<file path="config.mk">
export PLATFORM = ihp-sg13g2
export DESIGN_NAME = ureg_shift
export DESIGN_NICKNAME = d
export VERILOG_FILES = /design/src/rtl/ureg_pkg.sv /design/src/rtl/ureg_cell.sv /design/src/rtl/ureg_shift.sv
export SDC_FILE = /design/constraint.sdc
export NUM_CORES = 1
export LEC_CHECK = 0
export ABC_AREA = 1
export BUFFER_PORTS_ARGS = -buffer_cell sg13g2_buf_4
export CORE_UTILIZATION = 38
export CTS_CLUSTER_SIZE = 7
export DETAILED_ROUTE_END_ITERATION = 12
export GPL_ROUTABILITY_DRIVEN = 0
export SYNTH_ARGS = -nofsm -noshare
export SYNTH_HDL_FRONTEND = slang
export SYNTH_SLANG_ARGS = --single-unit
</file>
<file path="constraint.sdc">
create_clock -name clk -period 1.9 [get_ports clk]
set_clock_uncertainty 0.05 [all_clocks]
set_input_delay 0.475 -clock clk [delete_from_list [all_inputs] [get_ports clk]]
set_output_delay 0.475 -clock clk [all_outputs]
set_load 0.005 [all_outputs]
</file>
<file path="src/rtl/ureg_pkg.sv">
// Shared definitions for the universal shift register: operation modes and legal widths.
package ureg_pkg;

  typedef enum logic [2:0] {
    MODE_HOLD = 3'b000,
    MODE_SHL  = 3'b001,
    MODE_SHR  = 3'b010,
    MODE_ROL  = 3'b011,
    MODE_ROR  = 3'b100,
    MODE_LOAD = 3'b101,
    MODE_CLR  = 3'b110,
    MODE_RSVD = 3'b111
  } ureg_mode_e;

  localparam int UREG_MIN_WIDTH = 2;
  localparam int UREG_MAX_WIDTH = 64;

endpackage

</file>
<file path="src/rtl/ureg_cell.sv">
// One-bit storage element with asynchronous active-low reset and a selectable active clock edge.
module ureg_cell #(
  parameter logic RST_VAL  = 1'b0,
  parameter bit   NEG_EDGE = 1'b1
) (
  input  logic clk,
  input  logic rst,
  input  logic d,
  output logic q
);

  logic q_reg;

  generate
    if (NEG_EDGE) begin : g_neg
      always_ff @(negedge clk or negedge rst) begin
        if (!rst) q_reg <= RST_VAL;
        else      q_reg <= d;
      end
    end else begin : g_pos
      always_ff @(posedge clk or negedge rst) begin
        if (!rst) q_reg <= RST_VAL;
        else      q_reg <= d;
      end
    end
  endgenerate

  assign q = q_reg;

endmodule

</file>
<file path="src/rtl/ureg_shift.sv">
// WIDTH-bit universal register (hold/shift/rotate/load/clear) with a word-serialisation counter.
// Define UREG_PARITY_EN to add a registered even-parity output par tracking ^q.
module ureg_shift
  import ureg_pkg::*;
#(
  parameter int               WIDTH    = 8,
  parameter logic [WIDTH-1:0] RST_VAL  = '0,
  parameter bit               NEG_EDGE = 1'b1,
  localparam int              CW       = $clog2(WIDTH)
) (
  input  logic             clk,
  input  logic             rst,
  input  logic             en,
  input  logic [2:0]       mode,
  input  logic [WIDTH-1:0] d,
  input  logic             sin_l,
  input  logic             sin_r,
  output logic [WIDTH-1:0] q,
  output logic [WIDTH-1:0] nq,
  output logic             sout_l,
  output logic             sout_r,
  output logic [CW-1:0]    cnt,
`ifdef UREG_PARITY_EN
  output logic             par,
`endif
  output logic             done
);

  generate
    if (WIDTH < UREG_MIN_WIDTH || WIDTH > UREG_MAX_WIDTH) begin : g_bad_width
      $error("ureg_shift: WIDTH out of range");
    end
  endgenerate

  ureg_mode_e       mode_e;
  logic [WIDTH-1:0] q_reg, q_next;
  logic [CW-1:0]    cnt_reg, cnt_next;
  logic             done_reg, done_next;
  logic             shift_op;

  assign mode_e = ureg_mode_e'(mode);

  always_comb begin
    q_next    = q_reg;
    cnt_next  = cnt_reg;
    done_next = 1'b0;
    shift_op  = 1'b0;
    // With en low mode is never decoded, so an unknown mode cannot disturb state.
    if (en) begin
      case (mode_e)
        MODE_SHL: begin
          q_next   = {q_reg[WIDTH-2:0], sin_l};
          shift_op = 1'b1;
        end
        MODE_SHR: begin
          q_next   = {sin_r, q_reg[WIDTH-1:1]};
          shift_op = 1'b1;
        end
        MODE_ROL: begin
          q_next   = {q_reg[WIDTH-2:0], q_reg[WIDTH-1]};
          shift_op = 1'b1;
        end
        MODE_ROR: begin
          q_next   = {q_reg[0], q_reg[WIDTH-1:1]};
          shift_op = 1'b1;
        end
        MODE_LOAD: begin
          q_next   = d;
          cnt_next = '0;
        end
        MODE_CLR: begin
          q_next   = '0;
          cnt_next = '0;
        end
        default: begin
          q_next = q_reg;
        end
      endcase
    end
    // Wrap at WIDTH-1 explicitly so non-power-of-two widths count whole words.
    if (shift_op) begin
      if (cnt_reg == CW'(WIDTH - 1)) begin
        cnt_next  = '0;
        done_next = 1'b1;
      end else begin
        cnt_next = cnt_reg + CW'(1);
      end
    end
  end

  genvar gi;
  generate
    for (gi = 0; gi < WIDTH; gi++) begin : g_q
      ureg_cell #(.RST_VAL(RST_VAL[gi]), .NEG_EDGE(NEG_EDGE)) u_cell (
        .clk (clk),
        .rst (rst),
        .d   (q_next[gi]),
        .q   (q_reg[gi])
      );
    end
    for (gi = 0; gi < CW; gi++) begin : g_cnt
      ureg_cell #(.RST_VAL(1'b0), .NEG_EDGE(NEG_EDGE)) u_cell (
        .clk (clk),
        .rst (rst),
        .d   (cnt_next[gi]),
        .q   (cnt_reg[gi])
      );
    end
  endgenerate

  ureg_cell #(.RST_VAL(1'b0), .NEG_EDGE(NEG_EDGE)) u_done (
    .clk (clk),
    .rst (rst),
    .d   (done_next),
    .q   (done_reg)
  );

`ifdef UREG_PARITY_EN
  // Parity of the value being written, so it matches ^q after every edge and holds with q.
  ureg_cell #(.RST_VAL(^RST_VAL), .NEG_EDGE(NEG_EDGE)) u_par (
    .clk (clk),
    .rst (rst),
    .d   (^q_next),
    .q   (par)
  );
`endif

  assign q      = q_reg;
  assign nq     = ~q_reg;
  assign sout_l = q_reg[WIDTH-1];
  assign sout_r = q_reg[0];
  assign cnt    = cnt_reg;
  assign done   = done_reg;

endmodule
</file>
======== Yosys cells after proc, flatten, opt, wreduce, memory -nomap -nowiden ========
Cells that the tools add are included.
W data, S select, Z words.
word-level totals
  bits in registers ....................... 12
  latch bits .............................. 0
  bits in writable memories ............... 0
  ROM bits ................................ 0
  bits of input ports ..................... 16
  output and inout port bits .............. 22
  memories kept ........................... 0
operators by class
  $add $sub $neg .......................... 1
  $mul .................................... 0
  div/mod/pow operators ................... 0
  magnitude comparators ................... 0
  eq/ne operators ......................... 7
  shift operators ......................... 0
  mux-type cells .......................... 9
  bitwise gates (word level) .............. 1
  reduce and logical (&&, ||, !) cells .... 7
operators by type and width
  kind                   number
  $pmux W8 S6            1
  $eq A3 B3 Y1 const B   4
  $mux W3                4
  $not A8 Y8             1
  $eq A3 B2 Y1 const B   2
  $reduce_bool A6 Y1     1
  $mux W1                4
  $reduce_and A2 Y1      2
  $reduce_bool A2 Y1     2
  $reduce_or A4 Y1       1
  $add A3 B1 Y3 const B  1
  $eq A3 B1 Y1 const B   1
  $reduce_or A2 Y1       1

======== Depth between registers and ports, before layout ========
Gate-level depths: netlist of run 1.
  depth in word-level cells ............... 6
  mapped depth ............................ 9
  gate-level depth less buffers ........... 8

======== Modules after synthesis ========
Synthesis of run 1 repeated with hierarchy kept, for this count alone.
second synthesis, totals
  cells, all modules ...................... 128
  area total of the unflattened synthesis .. 1524.1 um^2
by module, submodules not included
  module      instances  cells each  area an instance (um^2)  sequential area each (um^2)
  ureg_shift  1          104         849.1                    0.0
  ureg_cell   12         2           56.2                     49.0

==> results of run 1 <==
## area by class of cell
cell class	instances	area, um2
repair buffers	99	1350
flip-flops and latches	12	608
fillers	155	827
multi-input cells	94	898
clock inverters	12	65.3
inverters	15	116
clock buffers	3	27.2
## worst max-delay path by stage
stage,start,to,slack (ps),cells past startpoint
final,g_q[0].u_cell.q,q[0],-160,2
after global routing,g_q[0].u_cell.q,q[0],-200,2
after CTS,g_q[7].u_cell.q,nq[7],-120,2
after detailed placement,mode[2],g_q[0].u_cell.q,-340,8
after global placement,mode[2],g_q[0].u_cell.q,-320,8
after floorplan,mode[0],g_q[0].u_cell.q,-180,8
## per-layer routing
metal   vias up  GRT usage [%]  part of all wire [%]
Metal3       65           9.81                    38
Metal2      551           19.4                    55
Metal5        -              0                     0
Metal1      611              -                     -
Metal4        0              0                   7.0
## per-stage QoR
stage                     power (W)  worst slack, ps
final                       0.00106             -164
after global routing        0.00112             -203
after CTS                  0.000997             -123
after detailed placement   0.000713             -344
after global placement     0.000708             -323
after floorplan            0.000569             -177
## cells in the mapped netlist
library cell / n / share of area [%]
inv_1: 15 / 5.1
o21ai_1: 3 / 1.7
nand3_1: 10 / 5.7
nor2_2: 3 / 2.1
a21oi_1: 3 / 1.7
nor2b_2: 1 / 0.80
dfrbpq_1: 12 / 37
nor3_1: 3 / 1.7
nor2_1: 21 / 9.6
and2_1: 1 / 0.57
nand2_2: 6 / 4.1
inv_2: 1 / 0.46
nand2_1: 38 / 17
buf_8: 2 / 3.0
xnor2_1: 2 / 1.8
buf_1: 12 / 5.5
nor2b_1: 3 / 1.7
## cell families after synthesis
group	count (synthesis)	share of synthesized area [%]
xor gates and xnor gates	2	1.83
buffers and inverters	30	14.1
DFF	12	37.0
AOI/OAI and AO/OA	6	3.43
and+or+nand+nor	86	43.7
## cell usage in the layout, fill, tap and decap left out
cell type	Yosys	layout
nor2_1	21	9
buf_2	0	12
nor3_1	3	2
inv_2	1	10
buf_16	0	3
nand3_1	10	10
nor2b_1	3	3
nor2_2	3	15
nand2_2	6	21
xnor2_1	2	2
buf_8	2	23
and2_1	1	1
inv_1	15	14
buf_4	0	17
dfrbpq_2	0	11
a21oi_2	0	3
dfrbpq_1	12	1
nor3_2	0	1
nand2_1	38	23
buf_1	12	47
o21ai_1	3	3
inv_4	0	3
nor2b_2	1	1
## worst register-to-register path, stage by stage, from the launching register on
cell	delay, ps
dfrbpq_2	210
inv_4	40
buf_1	70
buf_2	80
buf_2	70
buf_2	60
buf_2	60
buf_1	70
buf_1	70
buf_1	60
buf_1	60
buf_1	70
buf_1	70
buf_1	70
buf_1	70
buf_1	70
buf_1	70
buf_1	70
buf_1	60
buf_1	70
buf_1	70
buf_2	70
nor2_2	30
nor2_2	40
nand2_1	50
nand2_1	30
nand2_1	40
## where the power goes
group          internal (W)  switching, W  total [W]
clock network     0.0000512     0.0000934   0.000145
logic              0.000295      0.000172   0.000467
registers          0.000410     0.0000353   0.000445
## what timing repair did
action | CTS | global route
setup endpoints to repair | 34 | 34
pin swaps | 15 | 21
gates resized for setup | 61 | 32
setup buffers | 40 | 9
==> results.json, run 1 <==
{
  "tns_ps": -2830,
  "final_util_pct": 78.7,
  "setup_violations": 34,
  "core_area_um2": 3890,
  "grt_pass1_wl_um": 7530,
  "antenna_found_initial": 0,
  "wl_metal2_um": 2870,
  "drive_above_1_share_pct": 51.1,
  "timing.max_cap.violations": 0,
  "hpwlAfterDp_um": 2980,
  "worst_r2r_path_depth": 26,
  "holdCritStartpoint": "g_cnt[2].u_cell.q",
  "whs_ps": 341,
  "r2r-start": "g_q[0].u_cell.q",
  "grt_remaining_overflow": 0,
  "syn2layout_area_growth_pct": 92.9,
  "ys_seq_elements": 12,
  "viasPerCell": 5.22,
  "ir_worst_vdd_uv": 2420,
  "htree_levels": 1,
  "hold_depth": 3,
  "diodes": 0,
  "synthCells": 136,
  "drv_fanout": 0,
  "end_kind": "output pin",
  "drt_iter0_drc": 100,
  "syn_avg_cell_area_um2": 11.7,
  "vias": 1227,
  "insertion_delay_ps": 220,
  "initial_utilization_pct": 40.8,
  "crit_path_max_incr_delay_ps": 210,
  "seq_area_frac_synth_pct": 37.0,
  "syn_area_um2": 1590,
  "hold_viol_final": 0,
  "std_cell_rows": 16,
  "setup_ws_ps": -164,
  "rsz0062_at_grt": "yes",
  "drtAntennaViolNets": 0,
  "path_cells": "buf_2, buf_8",
  "fin_cells": 235,
  "slowest_stage": "dfrbpq_2",
  "yosysWarnings": 1,
  "first_pass_iters": 4,
  "design.final.nets": 253,
  "power_leakage_nw": 88.1,
  "ctsLongestPathBuffers": 2,
  "reg2reg_to": "g_q[7].u_cell.q",
  "wl_per_cell_um": 22.1,
  "fin_area_um2": 3060,
  "dr_wl_metal4_um": 361,
  "power_density_nw_per_um2": 345,
  "crit_family": "flip-flops",
  "grt.total_usage_pct": 7.01,
  "largest_reg_flops": 8,
  "tap-cell-count": 0,
  "holdPathEnd": "g_cnt[2].u_cell.q",
  "required_ps": 1370,
  "ctsHoldBuffers": 0,
  "cts_sinks": 12,
  "hp-class": "reg -> reg",
  "worstSetupPathType": "reg -> out",
  "path_clk_slew_ps": 30,
  "dieArea_um2": 9930,
  "start_kind": "register",
  "outcome": "complete, but fails checks",
  "violations": "negative setup slack",
  "drt-total-wl_um": 5190,
  "cts_tree": "done",
  "drv_slew": 0,
  "cts_buffers": 3,
  "placed_area_um2": 2140,
  "die_width_um": 99.6,
  "worst-path-buf-inv": 2,
  "worst_slew_pin_slew_ps": 168,
  "syn-num-nets": 152,
  "grt_max_degree": 9,
  "metal3_length_um": 1950,
  "drc_errors": 0,
  "root_buffer": "buf_2",
  "crit_fanout": 4,
  "pin_count": 38,
  "numPortBuffers": 37,
  "cp.arrival_ps": 1540,
  "dpl.cell_count": 175,
  "grt_pass1_vias": 1128,
  "max_slew_margin_pct": 93.3,
  "dieHeight_um": 99.6,
  "r2r_slack_ps": -60,
  "synth.distinct_cells": 17
}
Power figures use the tool's default switching activity.
==> run 2: changes to the inputs <==
Settings changed: REMOVE_ABC_BUFFERS set to 1.
==> results.json, run 2 (synthesized netlist as in run 1, its figures left out) <==
{
  "final_cell_mix": "buf_1, nand2_2, buf_8, nand2_1, buf_4",
  "grt_remaining_overflow": 0,
  "rsz0062_at_grt": "yes",
  "holdCritStartpoint": "g_cnt[2].u_cell.q",
  "initial_utilization_pct": 40.8,
  "r2r_slack_ps": 1000,
  "cp.arrival_ps": 1490,
  "dp_worst_setup_slack_ps": -312,
  "setup_ws_ps": -111,
  "power_leakage_nw": 93.6,
  "hold_viol_final": 0,
  "worstSetupPathType": "reg -> out",
  "antenna_found_initial": 0,
  "max_slew_margin_pct": 94.4,
  "grt_pass1_wl_um": 6490,
  "htree_levels": 1,
  "grt_max_degree": 9,
  "wl_per_cell_um": 20.3,
  "drt-total-wl_um": 4290,
  "power_density_nw_per_um2": 345,
  "whs_ps": 342,
  "r2r-start": "g_cnt[0].u_cell.q",
  "start_kind": "register",
  "insertion_delay_ps": 220,
  "final_common_cell": "buf_1",
  "worst_r2r_path_depth": 5,
  "viasPerCell": 4.77,
  "design.final.nets": 229,
  "multi_input_area_um2": 898,
  "cts_sinks": 12,
  "grt_pass1_vias": 997,
  "vias": 1006,
  "violations": "negative setup slack",
  "end_kind": "output pin",
  "drt_iter0_drc": 29,
  "reg2reg_to": "g_cnt[2].u_cell.q",
  "tap-cell-count": 0,
  "root_buffer": "buf_2",
  "crit_fanout": 4,
  "first_pass_iters": 4,
  "ctsLongestPathBuffers": 2,
  "cts_tree": "done",
  "outcome": "complete, but fails checks",
  "timing.max_cap.violations": 0,
  "drv_fanout": 0,
  "required_ps": 1370,
  "grt.total_usage_pct": 6.11,
  "diodes": 0,
  "path_clk_slew_ps": 30,
  "drtAntennaViolNets": 0,
  "die_width_um": 99.6,
  "std_cell_rows": 16,
  "n_fill_cell": 189,
  "pin_count": 38,
  "worst_slew_pin_slew_ps": 139,
  "hpwlAfterDp_um": 3000,
  "dieHeight_um": 99.6,
  "hp-class": "reg -> reg",
  "ir_worst_vdd_uv": 3610,
  "cts_buffers": 3,
  "drv_slew": 0,
  "largest_reg_flops": 8,
  "dieArea_um2": 9930,
  "drive_above_1_share_pct": 53.1,
  "core_area_um2": 3890,
  "setup_violations": 31,
  "drc_errors": 0,
  "seqCellArea_um2": 610,
  "hold_depth": 3,
  "numPortBuffers": 37,
  "holdPathEnd": "g_cnt[2].u_cell.q",
  "ctsHoldBuffers": 0,
  "syn2layout_area_growth_pct": 80.8
}
run 2: changes by cell type in the layout (fill, tap and decap cells not counted):
cell / before / now
nand2_1: 23 / 21
dfrbpq_1: 1 / 0
buf_1: 47 / 31
inv_1: 14 / 15
buf_8: 23 / 22
inv_8: 0 / 1
nand2_2: 21 / 23
nor2_1: 9 / 11
buf_2: 12 / 5
inv_2: 10 / 8
nor2_2: 15 / 13
dfrbpq_2: 11 / 12
run 2: timing repair:
action | CTS | global route
cloned | 0 | 0
pin swaps | 13 | 17
setup buffers | 12 | 5
hold endpoints to repair | 0 | 0
resized for setup | 62 | 26
setup endpoints to repair | 34 | 34
run 2: area by class of cell:
class	instances	share of cell area [%]
Clock inverter	12	2.28
Inverter	15	4.36
Multi-Input combinational cell	94	31.3
Sequential cell	12	21.2
Timing Repair Buffer	75	39.9
Clock buffer	3	0.948
run 2: how the worst max path moves through the flow:
stage	slack, ps	startpoint	to	cells after the start
after floorplan	-190	mode[2]	g_cnt[0].u_cell.q	5
after global placement	-280	mode[2]	g_cnt[1].u_cell.q	7
after detailed placement	-310	mode[2]	g_cnt[2].u_cell.q	7
after CTS	-120	g_q[0].u_cell.q	nq[0]	2
after global routing	-160	g_q[0].u_cell.q	nq[0]	2
final	-110	g_q[0].u_cell.q	nq[0]	2
run 2: critical path, cell delays in order, from the launching register on:
cell      delay, ps
dfrbpq_2        200
inv_2            40
buf_4            80
run 2: where the power goes:
part	total [W]	internal, W	switching [W]
Sequential	0.000445	0.000410	0.0000349
Combinational	0.000408	0.000260	0.000148
Clock	0.000137	0.0000511	0.0000861
run 2: layer usage:
layer   global-route usage (%)  routed length (um)  vias up  share of wire (%)
Metal5                       0                   0        -                  0
Metal4                       0                  74        0                1.7
Metal3                    8.94                1730       14                 40
Metal2                    16.4                2490      427                 58
Metal1                       -                   -      565                  -
run 2: metrics by stage:
| step | instances | utilization (%) | TNS [ps] | area (um2) | total power (W) |
|---|---|---|---|---|---|
| final | 211 | 73.8 | -1940 | 2870 | 0.000991 |
| after detailed placement | 180 | 56.3 | -3340 | 2190 | 0.000724 |
| after floorplan | 122 | - | -1940 | 1450 | 0.000542 |
| after global routing | 211 | 73.8 | -3170 | 2870 | 0.00106 |
| after global placement | 180 | 56.3 | -3150 | 2190 | 0.000719 |
| after CTS | 206 | 69.7 | -1940 | 2710 | 0.000958 |
